File: src/rtl/riscv_isa_pkg.sv
// RISC-V ISA constants shared by the front end.
package riscv_isa_pkg;

    // All-zero word is an illegal opcode, so decode treats it as not valid.
    localparam logic [31:0] INST_PAD = 32'h0000_0000;

endpackage

File: src/rtl/uarch_pkg.sv
// Microarchitecture-wide widths and the instruction buffer entry type.
package uarch_pkg;

    localparam int unsigned PIPE_WIDTH    = 2;
    localparam int unsigned CPU_ADDR_BITS = 32;
    localparam int unsigned CPU_INST_BITS = 32;
    localparam int unsigned IBUF_DEPTH    = 8;

    typedef struct packed {
        logic [CPU_ADDR_BITS-1:0] pc;
        logic [CPU_INST_BITS-1:0] inst;
    } ibuf_entry_t;

endpackage

File: src/rtl/inst_buffer.sv
// Compacting circular instruction buffer between fetch and 2-wide decode.
module inst_buffer
    import uarch_pkg::*;
    import riscv_isa_pkg::*;
#(
    parameter int unsigned DEPTH = IBUF_DEPTH
) (
    input  logic                                        clk,
    input  logic                                        rst,
    input  logic                                        flush,
    input  logic                                        fetch_in_val,
    input  logic [CPU_ADDR_BITS-1:0]                    fetch_in_pc,
    input  logic [PIPE_WIDTH-1:0][CPU_INST_BITS-1:0]    fetch_in_insts,
    input  logic [PIPE_WIDTH-1:0]                       fetch_in_mask,
    output logic                                        buf_rdy,
    output logic [PIPE_WIDTH-1:0][CPU_ADDR_BITS-1:0]    inst_pcs,
    output logic [PIPE_WIDTH-1:0][CPU_INST_BITS-1:0]    insts,
    output logic                                        fetch_val,
    input  logic                                        decode_rdy
);

    localparam int unsigned PTR_W = $clog2(DEPTH);
    localparam int unsigned CNT_W = PTR_W + 1;

    typedef logic [PTR_W-1:0] ptr_t;
    typedef logic [CNT_W-1:0] cnt_t;

    ibuf_entry_t mem_q [DEPTH];
    ptr_t        head_q, head_d, tail_q, tail_d;
    ptr_t        head_p1, tail_p1;
    cnt_t        count_q, count_d;

    logic        push, pop;
    logic [1:0]  n_push, n_pop;
    ibuf_entry_t slot0_ent, slot1_ent;
    ibuf_entry_t wr_ent0, wr_ent1;
    logic        wr_en0, wr_en1;
    ibuf_entry_t rd_ent0, rd_ent1;

    assign head_p1   = head_q + ptr_t'(1);
    assign tail_p1   = tail_q + ptr_t'(1);

    assign buf_rdy   = !rst && (count_q <= cnt_t'(DEPTH - 2));
    assign fetch_val = !rst && (count_q != '0);
    assign push      = fetch_in_val && buf_rdy;
    assign pop       = fetch_val && decode_rdy;

    // Compaction: a lone slot-1 instruction lands at tail, never leaving a hole.
    always_comb begin
        slot0_ent = '{pc: fetch_in_pc, inst: fetch_in_insts[0]};
        slot1_ent = '{pc: fetch_in_pc + CPU_ADDR_BITS'(4), inst: fetch_in_insts[1]};
        wr_ent0   = fetch_in_mask[0] ? slot0_ent : slot1_ent;
        wr_ent1   = slot1_ent;
        wr_en0    = push && (|fetch_in_mask);
        wr_en1    = push && (&fetch_in_mask);
        n_push    = push ? (2'(fetch_in_mask[0]) + 2'(fetch_in_mask[1])) : 2'd0;
        n_pop     = pop ? ((count_q >= cnt_t'(2)) ? 2'd2 : 2'd1) : 2'd0;
        head_d    = head_q + ptr_t'(n_pop);
        tail_d    = tail_q + ptr_t'(n_push);
        count_d   = count_q + cnt_t'(n_push) - cnt_t'(n_pop);
    end

    always_ff @(posedge clk) begin
        if (rst || flush) begin
            head_q  <= '0;
            tail_q  <= '0;
            count_q <= '0;
        end else begin
            head_q  <= head_d;
            tail_q  <= tail_d;
            count_q <= count_d;
        end
    end

    always_ff @(posedge clk) begin
        if (!flush) begin
            if (wr_en0) mem_q[tail_q]  <= wr_ent0;
            if (wr_en1) mem_q[tail_p1] <= wr_ent1;
        end
    end

    always_comb begin
        rd_ent0  = mem_q[head_q];
        rd_ent1  = mem_q[head_p1];
        inst_pcs = '0;
        insts    = '0;
        if (fetch_val) begin
            inst_pcs[0] = rd_ent0.pc;
            insts[0]    = rd_ent0.inst;
            if (count_q >= cnt_t'(2)) begin
                inst_pcs[1] = rd_ent1.pc;
                insts[1]    = rd_ent1.inst;
            end else begin
                inst_pcs[1] = rd_ent0.pc + CPU_ADDR_BITS'(4);
                insts[1]    = INST_PAD;
            end
        end
    end

    a_count_bound: assert property (@(posedge clk) disable iff (rst) count_q <= cnt_t'(DEPTH));
    a_push_room:   assert property (@(posedge clk) disable iff (rst) push |-> (count_q <= cnt_t'(DEPTH - 2)));

endmodule
File: config.mk
export PLATFORM = asap7
export DESIGN_NAME = inst_buffer
export DESIGN_NICKNAME = d
export VERILOG_FILES = /design/src/rtl/riscv_isa_pkg.sv /design/src/rtl/uarch_pkg.sv /design/src/rtl/inst_buffer.sv
export SDC_FILE = /design/constraint.sdc
export NUM_CORES = 1
export LEC_CHECK = 0
export BUFFER_PORTS_ARGS = -buffer_cell BUFx4_ASAP7_75t_R
export CAP_MARGIN = 20
export CORE_MARGIN = 1.5
export CORE_UTILIZATION = 55
export CORNER = TC
export CTS_BUF_LIST = BUFx8_ASAP7_75t_R BUFx16f_ASAP7_75t_R
export DETAILED_ROUTE_END_ITERATION = 8
export GPL_ROUTABILITY_DRIVEN = 0
export GPL_TIMING_DRIVEN = 0
export PLACE_DENSITY = 0.83
export SETUP_SLACK_MARGIN = 5.0
export SKIP_LAST_GASP = 1
export SLEW_MARGIN = 20
export SYNTH_ARGS = -nofsm -noshare
export SYNTH_HDL_FRONTEND = slang
export SYNTH_SLANG_ARGS = --single-unit
File: constraint.sdc
# times in ps, capacitances in fF
create_clock -name clk -period 620 [get_ports clk]
set_clock_uncertainty 5 [all_clocks]
set_input_delay 31 -clock clk [delete_from_list [all_inputs] [get_ports clk]]
set_output_delay 31 -clock clk [all_outputs]
set_load 2 [all_outputs]
Yosys cells after proc, flatten, opt, wreduce, memory -nomap -nowiden
Memory sizes are Yosys's and may differ from the RTL's. A register that Yosys moved wholly into a read port is not among the register bits.
Index checks and enable logic that the tools add are counted.

word-level totals
  register bits after elaboration = 10
  RAM bits = 512
  output and inout bits = 130
  word-level logic and storage cells = 41
  memories kept = 1

memories
  memory  words  bits a word  rd ports  clocked after Yosys merged registers in  write ports  RTL line           RTL
  mem_q   8      64           2         1                                        2            inst_buffer.sv:28  ibuf_entry_t mem_q [DEPTH];

operators by class
  $add $sub $neg = 9
  $lt $le $gt $ge = 2
  muxes and demuxes = 15
  reduce and logical (&&, ||, !) cells = 11

operator list
  operator                 number
  $mux W64                 3
  $add A32 B3 Y32 const B  2
  $mux W32                 2
  $add A3 B1 Y3 const B    2
  $add A3 B2 Y3            2
  $logic_and A1 B1 Y1      6
  $mux W1                  6
  $mux W2                  3
  $add A4 B2 Y4            1
  $ge A4 B2 Y1 const B     1
  $le A4 B3 Y1 const B     1
  $reduce_bool A4 Y1       1
  $sub A4 B2 Y4            1
  $mux W3                  1
  $add A1 B1 Y2            1
  $reduce_and A2 Y1        1
  $reduce_or A2 Y1         1
  $logic_not A1 Y1         1
  $logic_or A1 B1 Y1       1

Depth between registers and ports, before layout
Gate-level depths: netlist (run 1).

  depth in word-level cells = 7
  gate-level depth with buffers = 13

Least setup slack after synthesis (run 1)
No wires, ideal clock.

  kind = reg-to-output
  start point = register head_q[1]
  end point = output port inst_pcs[63] (netlist bit)
  data arrival time = 411.8 ps
  data required time = 584.0 ps
  setup slack = 172.2 ps
  cell stages (with the launch flop) = 13
  buffers on the path = 3
  path through = DFFHQNx1 -> BUFx6f -> BUFx12f -> AND2x2 -> AO21x1 -> AO22x1 -> AOI211x1 -> AND5x2 -> AND3x1 -> BUFx6f -> AND4x1 -> XNOR2x2 -> OA211x2

RTL lines
  item                    RTL line           RTL
  start, declared         inst_buffer.sv:29  ptr_t head_q, head_d, tail_q, tail_d;
  start signal, assigned  inst_buffer.sv:65  head_q <= '0;
  start signal, assigned  inst_buffer.sv:69  head_q <= head_d;
  end, declared           inst_buffer.sv:16  output logic [PIPE_WIDTH-1:0][CPU_ADDR_BITS-1:0] inst_pcs,

==> results of run 1 <==
synth_stat cells, types with 4 or more instances:
library cell,instances,area share [%]
NAND3x1_ASAP7_75t_R,5,0.17
AOI21x1_ASAP7_75t_R,29,0.71
OA22x2_ASAP7_75t_R,27,0.83
XNOR2x2_ASAP7_75t_R,26,0.88
INVx1_ASAP7_75t_R,370,3.4
OA211x2_ASAP7_75t_R,249,6.1
NAND2x1_ASAP7_75t_R,240,4.4
AO22x1_ASAP7_75t_R,12,0.33
DFFHQNx1_ASAP7_75t_R,522,32
AOI211x1_ASAP7_75t_R,21,0.77
AO21x1_ASAP7_75t_R,426,7.8
AND2x2_ASAP7_75t_R,223,4.1
NOR2x1_ASAP7_75t_R,292,5.4
AO33x2_ASAP7_75t_R,4,0.12
AND3x1_ASAP7_75t_R,83,1.5
AO222x2_ASAP7_75t_R,100,3.7
AO221x1_ASAP7_75t_R,253,7.8
OR4x1_ASAP7_75t_R,4,0.086
OR3x1_ASAP7_75t_R,103,1.9
OR2x2_ASAP7_75t_R,40,0.74
AO32x1_ASAP7_75t_R,170,4.2
XOR2x2_ASAP7_75t_R,24,0.81
OA21x2_ASAP7_75t_R,134,2.9
AOI22x1_ASAP7_75t_R,5,0.15
BUFx2_ASAP7_75t_R,349,5.3
OA222x2_ASAP7_75t_R,21,0.77
NOR3x1_ASAP7_75t_R,4,0.13
BUFx3_ASAP7_75t_R,35,0.64
OAI21x1_ASAP7_75t_R,18,0.44
AND4x1_ASAP7_75t_R,9,0.19
OAI22x1_ASAP7_75t_R,18,0.55
AND5x1_ASAP7_75t_R,5,0.12
FAx1_ASAP7_75t_R,5,0.21
what timing repair did:
item                                    CTS  global route
endpoints found under the setup margin   97            89
hold buffers                            197             4
pin swaps                                15             6
endpoints found under the hold margin   488             5
gates resized for setup                 154            52
cloned                                    1             1
setup buffers                            22            10
per-stage QoR:
step | hold slack, ps | TNS (ps)
after floorplan | 34.2 | 0
after global placement | 47.3 | 0
after detailed placement | 48.8 | 0
after CTS | 0.0121 | 0
after global routing | 0.609 | -31.1
final | 0.327 | -91.5
sequential cells by signal, indices dropped and copies added, names as in the netlist:
name     flops
mem_q      512
count_q      4
head_q       3
tail_q       3
cell type report:
| type | count | area (µm²) | area share [%] |
|---|---|---|---|
| plain buffers | 390 | 34.0 | 6.27 |
| repair buffers | 454 | 40.5 | 7.48 |
| clock inverters | 12 | 0.904 | 0.167 |
| multi-input cells | 2567 | 279 | 51.6 |
| flip-flops and latches | 522 | 152 | 28.1 |
| inverters | 371 | 16.3 | 3.01 |
| clock buffers | 34 | 10.2 | 1.88 |
| well taps | 271 | 7.90 | 1.46 |
metal layers:
| layer | share of wire, % | wire (µm) |
|---|---|---|
| M2 | 22 | 4930 |
| M3 | 39 | 8610 |
| M4 | 27 | 5850 |
| M5 | 9.0 | 1990 |
| M6 | 2.4 | 521 |
| M7 | 0.18 | 40 |
worst max-delay path: cells and delay by family (launching register included):
kind                      cells  cell delay [ps]
DFF                           1               71
AOI/OAI and AO/OA             3               93
xor gates and xnor gates      1               38
and+or+nand+nor               3              109
buffers and inverters         5              161
path summary, 6_finish.rpt:
check | endpoint | startpoint | slack (ps) | cells after the start
setup / recovery | inst_pcs[63] | head_q[2]$_SDFF_PP0_ | -13 | 12
hold / removal | mem_q[4][62]$_DFFE_PP_ | fetch_in_pc[30] | 0.3 | 4
setup reg to reg | head_q[2]$_SDFF_PP0_ | head_q[0]$_SDFF_PP0_ | 116 | 12
hold reg to reg | mem_q[1][35]$_DFFE_PP_ | mem_q[1][35]$_DFFE_PP_ | 52 | 1
power groups by stage:
stage	Sequential [W]	Combinational (W)	Clock [W]
after floorplan	0.00125	0.000530	0
after global routing	0.00123	0.000730	0.000732
final	0.00123	0.000718	0.000730
after detailed placement	0.00126	0.000652	0
after global placement	0.00126	0.000646	0
after CTS	0.00123	0.000692	0.000704
logic make-up after synthesis:
logic type                 after synthesis  synth area share [%]
AOI/OAI and AO/OA                     1490                  37.2
and+or+nand+nor                       1018                  19.1
buffers and inverters                  762                  9.62
DFF                                    522                  32.0
xor gates and xnor gates                53                  1.80
adders and majority gates                6                 0.242
==> impl_metrics.toml, run 1 <==
[outcome]
run_status = "finished with violations"
violations = "setup timing"

[power]
power.sequential.fraction_pct = 45.9
switching_share_pct = 28.9
power_share_of_the_clock_group_pct = 27.3
p_int_w = 0.00190
share_of_power_burned_in_combinational_logic_pct = 26.8
leakage_nw = 562
powerDensity_nw_per_um2 = 4940
total_power_w = 0.00268
ir_drop_mv = 3.22
p_sw_w = 0.000772

[grt]
gr-usage-m4_pct = 21.0
grt_max_degree = 23
use_m3_pct = 40.9
grt-busiest-layer = "M2"
wire_length_of_the_first_global_routing_pass_mm = 28.4
grt_pass1_vias = 39868
globalRouteOverflowTotal = 0
grt.total_usage_pct = 23.6
gr-usage-m2_pct = 44.0

[placement]
i_o_buffers = 219
placedCellCount = 4341
worst_slack_at_placement_ps = 9.44
post-dp-hpwl_mm = 15.0
detailed_place.area_um2 = 506

[critical_path]
timing.critical_path.slowest_cell_delay_ps = 71
worstPathCellList = "BUFx4f, BUFx3, BUFx4f, AOI211x1, AOI21x1, AND3x4, AND3x1, BUFx6f, AND4x2, XNOR2x2, OA211x2, BUFx6f"
cp.required_ps = 584
critical_path_class = "reg2out"
timing.critical_path.fanout_max = 10
timing.critical_path.from_type = "flip-flop"
cp.arrival_ps = 597
critPathCaptureType = "primary output"
slowest_stage = "DFFHQNx1_ASAP7_75t_R"

[sta]
maxClockFrequency_mhz = 1580
final_period_minus_worst_setup_slack_ps = 633
finalSetupViolations = 30
grt_setup_unrepaired = "yes"
report.final.slew_viol_count = 0
post-route-period-util_pct = 102
final_critical_path_setup_slack_ps = -12.9
final_hold_viol_count = 0
worst_slew_margin_pct = 51.7
worstMarginPinSlew_ps = 155

[cells_and_area]
post_route_cells_drive_above_1_share_pct = 40.5
nNetsFinal = 4443
antenna_diode_count = 0
mostFrequentLayoutCell = "DFFHQNx1_ASAP7_75t_R"
syn_to_final_growth_pct = 13.8
layout.cells.non_filler = 4621
mostFrequentLayoutCells = "DFFHQNx1_ASAP7_75t_R, BUFx2_ASAP7_75t_R, AO21x1_ASAP7_75t_R, INVx1_ASAP7_75t_R, NOR2x1_ASAP7_75t_R"
fill_cells = 4493
post-route-util_pct = 63.2
post-route-cell-area_um2 = 541

[synthesis]
synth.net_count = 3959
yosysSeqAreaShare_pct = 32.0
syn_avg_cell_area_um2 = 0.124
synthFlopType = "DFFHQNx1_ASAP7_75t_R"
synth.cell_area_um2 = 476
netlist-cell-type-count = 47
synthArstFlopShare_pct = 0
syn-instance-count = 3851
yosysWarningCount = 1
ys_ff_latch = 522

[routing]
via_count = 49098
first_iter_violations = 2204
ant_nets = 0
route.detailed.vias_per_inst = 10.6
drt_first_pass_iters = 7
drt-total-wl_mm = 21.9
wl_per_cell_um = 4.75
route.detailed.drc = 0

[worst_hold_path]
timing.hold.worst.class = "in2reg"

[job]
cap_viol_max_count = 0

[cts]
cts_buffers = 29
ctsRootBufferMaster = "BUFx8_ASAP7_75t_R"
clock_latency_ps = 107
cts_tree = "built"
clkSlewWorstSetupHoldPaths_ps = 21
clock_tree_sinks = 522
clockBufferDepth = 3
cts_htree_levels = 1

[die]
placeableCoreArea_um2 = 857
fp-row-count = 108
floorplan.die.width_um = 32.4
pin_count = 233
dieArea_um2 = 1050
initial_standard_cell_utilization_of_the_core_pct = 55.6
die_h_um = 32.4
(Power assumes the default switching activity.)
==> run 2: changes to the inputs <==
CORE_MARGIN = 2.5   (was 1.5)
==> run 2 against run 1 <==
Against the previous run:
- the flow still finishes with violations (setup timing)
- register-to-register slack got worse by 7 ps
- largest cell class unchanged
- non-clock buffer count increased by 40
- power increased by 2.3%
- global-route usage decreased by 2.8 points
- sequential cell count unchanged
- worst setup slack improved by 2.2 ps
- combinational power increased by 2%
- die area increased by 13%
- via count increased by 1.1%
- clock-buffer cell count increased by 5
- worst hold slack improved by 0.49 ps
- highest routed layer unchanged
==> impl_metrics.toml, run 2 (synthesized netlist as in run 1, its figures left out) <==
[outcome]
run_status = "finished with violations"
violations = "setup timing"

[routing]
route.detailed.drc = 0
drt_first_pass_iters = 5
route.detailed.vias_per_inst = 10.6
drt-total-wl_mm = 22.2
wl_per_cell_um = 4.76
ant_nets = 0
via_count = 49625
first_iter_violations = 2439

[critical_path]
critPathCaptureType = "primary output"
cp.required_ps = 584
cp.arrival_ps = 595
timing.critical_path.fanout_max = 10
critical_path_class = "reg2out"
timing.critical_path.slowest_cell_delay_ps = 71
slowest_stage = "DFFHQNx1_ASAP7_75t_R"
worstPathCellList = "BUFx6f, BUFx3, BUFx4f, BUFx4f, BUFx3, BUFx2, AOI22x1, OA211x2, OR3x1, OA211x2, BUFx4"
timing.critical_path.from_type = "flip-flop"
critical_path.top_delay_family = "buffers and inverters"
critPathBufInv = 7

[power]
leakage_nw = 573
power_share_of_the_clock_group_pct = 28.5
share_of_power_burned_in_combinational_logic_pct = 26.7
switching_share_pct = 28.9
power.sequential.fraction_pct = 44.9
p_sw_w = 0.000791
ir_drop_mv = 3.49
powerDensity_nw_per_um2 = 5000
p_int_w = 0.00195

[cells_and_area]
antenna_diode_count = 0
largest-register = "mem_q"
nNetsFinal = 4483
reg_top3 = "mem_q: 512 flops, count_q: 4 flops"
post_route_cells_drive_above_1_share_pct = 41.3
mostFrequentLayoutCells = "DFFHQNx1_ASAP7_75t_R, BUFx2_ASAP7_75t_R, AO21x1_ASAP7_75t_R, INVx1_ASAP7_75t_R, NOR2x1_ASAP7_75t_R"
mostFrequentLayoutCell = "DFFHQNx1_ASAP7_75t_R"
largest_register_ffs = 512
syn_to_final_growth_pct = 15.0

[sta]
post-route-period-util_pct = 102
timing.hold.ws_ps = 0.813
final_hold_viol_count = 0
final_period_minus_worst_setup_slack_ps = 631
final_critical_path_setup_slack_ps = -10.6
grt_setup_unrepaired = "yes"
report.final.slew_viol_count = 0
worst_slew_margin_pct = 50.5
worstMarginPinSlew_ps = 158
finalSetupViolations = 36
maxClockFrequency_mhz = 1590

[placement]
post-dp-hpwl_mm = 15.3
i_o_buffers = 219
worst_slack_at_placement_ps = 21.7

[job]
cap_viol_max_count = 0

[die]
pin_count = 233
die_h_um = 34.4
floorplan.die.width_um = 34.4
fp-row-count = 108
initial_standard_cell_utilization_of_the_core_pct = 55.6
dieArea_um2 = 1180
placeableCoreArea_um2 = 857

[grt]
grt_max_degree = 24
grt.total_usage_pct = 20.8
globalRouteOverflowTotal = 0
wire_length_of_the_first_global_routing_pass_mm = 28.6
grt_pass1_vias = 40322

[cts]
clock_latency_ps = 110
cts_htree_levels = 1
clockBufferDepth = 3
cts_buffers = 29
clkSlewWorstSetupHoldPaths_ps = 20
clock_tree_sinks = 522
ctsRootBufferMaster = "BUFx8_ASAP7_75t_R"
cts_tree = "built"

[worst_hold_path]
timing.hold.worst.class = "in2reg"
-- run 2: changes by cell type in the layout (fill, tap and decap cells not counted), sizes merged --
cell	change
BUF	+45
INV	+1
-- run 2: metal layers --
layer  GRT usage (%)  vias up  routed length [µm]
M5              9.93      498                1960
M1                 -    15141                   -
M4              18.6     2194                5910
M6              1.67       36                 561
M3              35.9     7796                8780
M2              38.1    23960                4920
M7             0.714        -                  96
-- run 2: area by class of cell --
cell class,count,area (µm²)
Clock inverter,13,1.20
Sequential cell,522,152
Multi-Input combinational cell,2567,280
Tap cell,271,7.90
Fill cell,4370,309
Timing Repair Buffer,494,44.2
Inverter,371,16.3
Buffer,390,34.5
Clock buffer,39,11.2
-- run 2: timing repair --
action                     CTS  global route
pin swaps                   17            20
setup buffers               21            33
hold endpoints to repair   493             9
gates cloned                 2             6
setup endpoints to repair   97            87
resized for setup          154            69
hold buffers               209             4
-- run 2: power by group through the flow --
stage	combinational [W]	clock, W	sequential [W]
2_1_floorplan	0.000530	0	0.00125
3_3_place_gp	0.000647	0	0.00126
3_5_place_dp	0.000653	0	0.00126
4_1_cts	0.000692	0.000753	0.00123
5_1_grt	0.000742	0.000783	0.00123
6_report	0.000730	0.000779	0.00123
-- run 2: worst register-to-register path: cells and delay by family, from the launching register on --
kind | cells | stage delay (ps)
AO/OA/AOI/OAI | 1 | 33
buffers and inverters | 3 | 129
flip-flops | 1 | 63
AND/OR/NAND/NOR | 8 | 273
-- run 2: final timing paths --
| path | cells past startpoint | from | slack [ps] | end |
|---|---|---|---|---|
| setup / recovery | 11 | head_q[0]$_SDFF_PP0_ | -11 | inst_pcs[48] |
| setup reg to reg | 12 | count_q[0]$_SDFF_PP0_ | 108 | mem_q[1][16]$_DFFE_PP_ |
| hold reg to reg | 1 | mem_q[1][35]$_DFFE_PP_ | 48 | mem_q[1][35]$_DFFE_PP_ |
| hold / removal | 4 | fetch_in_insts[63] | 0.8 | mem_q[0][31]$_DFFE_PP_ |
-- run 2: metrics by stage --
stage | total power (W) | TNS (ps) | instance area (µm²) | instances | utilization (%)
final | 0.00274 | -111 | 547 | 4667 | 63.9
after global routing | 0.00276 | -15.5 | 547 | 4667 | 63.9
after CTS | 0.00267 | -0.895 | 541 | 4624 | 63.1
after detailed placement | 0.00192 | 0 | 506 | 4341 | 59.1
after global placement | 0.00191 | 0 | 506 | 4341 | 59.1
after floorplan | 0.00178 | 0 | 476 | 3851 | -
==> run 3: changes to the inputs <==
PLACE_DENSITY = 0.75   (was 0.83)
SETUP_SLACK_MARGIN = 50.0   (was 5.0)
==> run 3 against run 2 <==
Against the previous run:
- the flow still finishes with violations (setup timing)
- sequential share of layout area down 0.24 points
- non-clock buffer count grew 10
- worst hold slack gained 0.63 ps
- via count shrank 0.48%
- worst setup slack worse by 8.0 ps
- critical path type unchanged
- largest cell class unchanged
- largest power group unchanged
==> impl_metrics.toml, run 3 (synthesized netlist as in run 1, its figures left out) <==
[outcome]
run_status = "finished with violations"
violations = "setup timing"

[worst_hold_path]
number_of_cells_traversed_by_the_worst_hold_path = 4
holdPathEnd = "mem_q[7][21]$_DFFE_PP_"
timing.hold.worst.class = "in2reg"
worst_hold_startpoint = "fetch_in_insts[53]"

[power]
ir_drop_mv = 3.30
total_power_w = 0.00276
power.sequential.fraction_pct = 44.6
p_sw_w = 0.000801
power_share_of_the_clock_group_pct = 28.9
switching_share_pct = 29.1
powerDensity_nw_per_um2 = 4990
leakage_nw = 587
p_int_w = 0.00195
share_of_power_burned_in_combinational_logic_pct = 26.5

[placement]
post-dp-hpwl_mm = 15.7
placedCellCount = 4341
detailed_place.area_um2 = 506
i_o_buffers = 219

[routing]
m2_length_mm = 5.54
wire_length_on_m3_mm = 9.21
ant_nets = 0
highest_signal_layer = "M7"
route.detailed.drc = 0
drt-total-wl_mm = 22.9
wl_per_cell_um = 4.90
drt_first_pass_iters = 7
via_count = 49387
first_iter_violations = 2126
route.detailed.vias_per_inst = 10.6
dr_wl_m4_mm = 6.09

[sta]
finalSetupViolations = 9
maxClockFrequency_mhz = 1570
report.final.slew_viol_count = 0
grt_setup_unrepaired = "yes"
worstMarginPinSlew_ps = 170
worst_slew_margin_pct = 46.8
final_period_minus_worst_setup_slack_ps = 639
post-route-period-util_pct = 103
timing.hold.ws_ps = 1.44
final_hold_viol_count = 0
final_critical_path_setup_slack_ps = -18.7
tns_ps = -97.7

[cells_and_area]
layout.cells.non_filler = 4678
post_route_cells_drive_above_1_share_pct = 41.5
nNetsFinal = 4494
largest_register_ffs = 512
mostFrequentLayoutCells = "DFFHQNx1_ASAP7_75t_R, BUFx2_ASAP7_75t_R, AO21x1_ASAP7_75t_R, INVx1_ASAP7_75t_R, NOR2x1_ASAP7_75t_R"
syn_to_final_growth_pct = 16.0
post-route-cell-area_um2 = 552
mostFrequentLayoutCell = "DFFHQNx1_ASAP7_75t_R"
antenna_diode_count = 0
largest-register = "mem_q"
fill_cells = 4649
reg_top3 = "mem_q: 512 flops, count_q: 4 flops"

[critical_path]
slowest_stage = "DFFHQNx1_ASAP7_75t_R"
worstPathCellList = "BUFx6f, BUFx6f, BUFx4f, NOR2x1, AO21x1, OAI22x1, AOI221x1, AND4x2, AND5x1, AND4x2, XNOR2x2, OA211x2, BUFx4f"
cp.required_ps = 584
critical_path_class = "reg2out"
rr_endpoint = "mem_q[1][16]$_DFFE_PP_"
r2r-start = "count_q[0]$_SDFF_PP0_"
timing.critical_path.slowest_cell_delay_ps = 54
rrSetupSlack_ps = 109
r2r.worst_path.cells = 12
critPathCaptureType = "primary output"
timing.critical_path.from_type = "flip-flop"
timing.critical_path.fanout_max = 10
cp.arrival_ps = 603

[die]
pin_count = 233
initial_standard_cell_utilization_of_the_core_pct = 55.6
floorplan.die.width_um = 34.4
fp-row-count = 108
placeableCoreArea_um2 = 857
dieArea_um2 = 1180
die_h_um = 34.4

[cts]
clkSlewWorstSetupHoldPaths_ps = 19
cts_buffers = 30
clock_tree_sinks = 522
clockBufferDepth = 3
cts_htree_levels = 1
clock_latency_ps = 110
cts_tree = "built"
ctsRootBufferMaster = "BUFx8_ASAP7_75t_R"

[grt]
grt_max_degree = 25
grt.total_usage_pct = 21.5
globalRouteOverflowTotal = 0
wire_length_of_the_first_global_routing_pass_mm = 29.4
grt_pass1_vias = 39805

[job]
cap_viol_max_count = 0
run 3: worst max-delay path, delay by kind of cell (launching register included):
family | cells | cell delay (ps)
compound gates | 4 | 107
flops | 1 | 54
simple gates | 4 | 149
xor+xnor | 1 | 37
buf+inv | 4 | 117
run 3: stage by stage:
stage	utilization (%)	setup WS, ps
2_1_floorplan	-	172
3_3_place_gp	59.1	13.5
3_5_place_dp	59.1	12.8
4_1_cts	64.0	-5.34
5_1_grt	64.5	-18.8
6_report	64.5	-18.7
run 3: power groups by stage:
stage | logic [W] | registers, W | clock network [W]
6_report | 0.000731 | 0.00123 | 0.000797
4_1_cts | 0.000705 | 0.00123 | 0.000776
5_1_grt | 0.000744 | 0.00123 | 0.000802
2_1_floorplan | 0.000530 | 0.00125 | 0
3_5_place_dp | 0.000655 | 0.00126 | 0
3_3_place_gp | 0.000650 | 0.00126 | 0
run 3: worst max-delay path by stage:
stage / end / start / cells past startpoint
final: inst_pcs[63] / head_q[1]$_SDFF_PP0_ / 13
after global placement: inst_pcs[54] / head_q[0]$_SDFF_PP0_ / 12
after detailed placement: inst_pcs[54] / head_q[0]$_SDFF_PP0_ / 12
after CTS: inst_pcs[63] / head_q[1]$_SDFF_PP0_ / 13
after global routing: inst_pcs[63] / head_q[1]$_SDFF_PP0_ / 13
after floorplan: inst_pcs[63] / head_q[1]$_SDFF_PP0_ / 12
run 3: area by class of cell:
cell class	instances	area, µm²	area share (%)
Sequential cell	522	152	27.6
Buffer	391	37.7	6.83
Tap cell	271	7.90	1.43
Timing Repair Buffer	503	44.9	8.12
Inverter	371	16.3	2.95
Clock buffer	39	11.3	2.05
Clock inverter	14	1.71	0.309
Multi-Input combinational cell	2567	280	50.7
run 3: repair_timing:
action	CTS	global route
setup buffers	31	11
pin swaps	17	4
hold buffers	229	2
gates cloned	4	7
resized for setup	266	48
endpoints found under the hold margin	488	4
setup endpoints to repair	101	99
run 3: per-layer routing:
metal,vias up,global-route usage (%)
M1,15163,-
M2,24509,41.8
M3,7615,37.6
M4,1712,18.6
M5,364,8.07
M6,24,1.53
M7,-,0.131
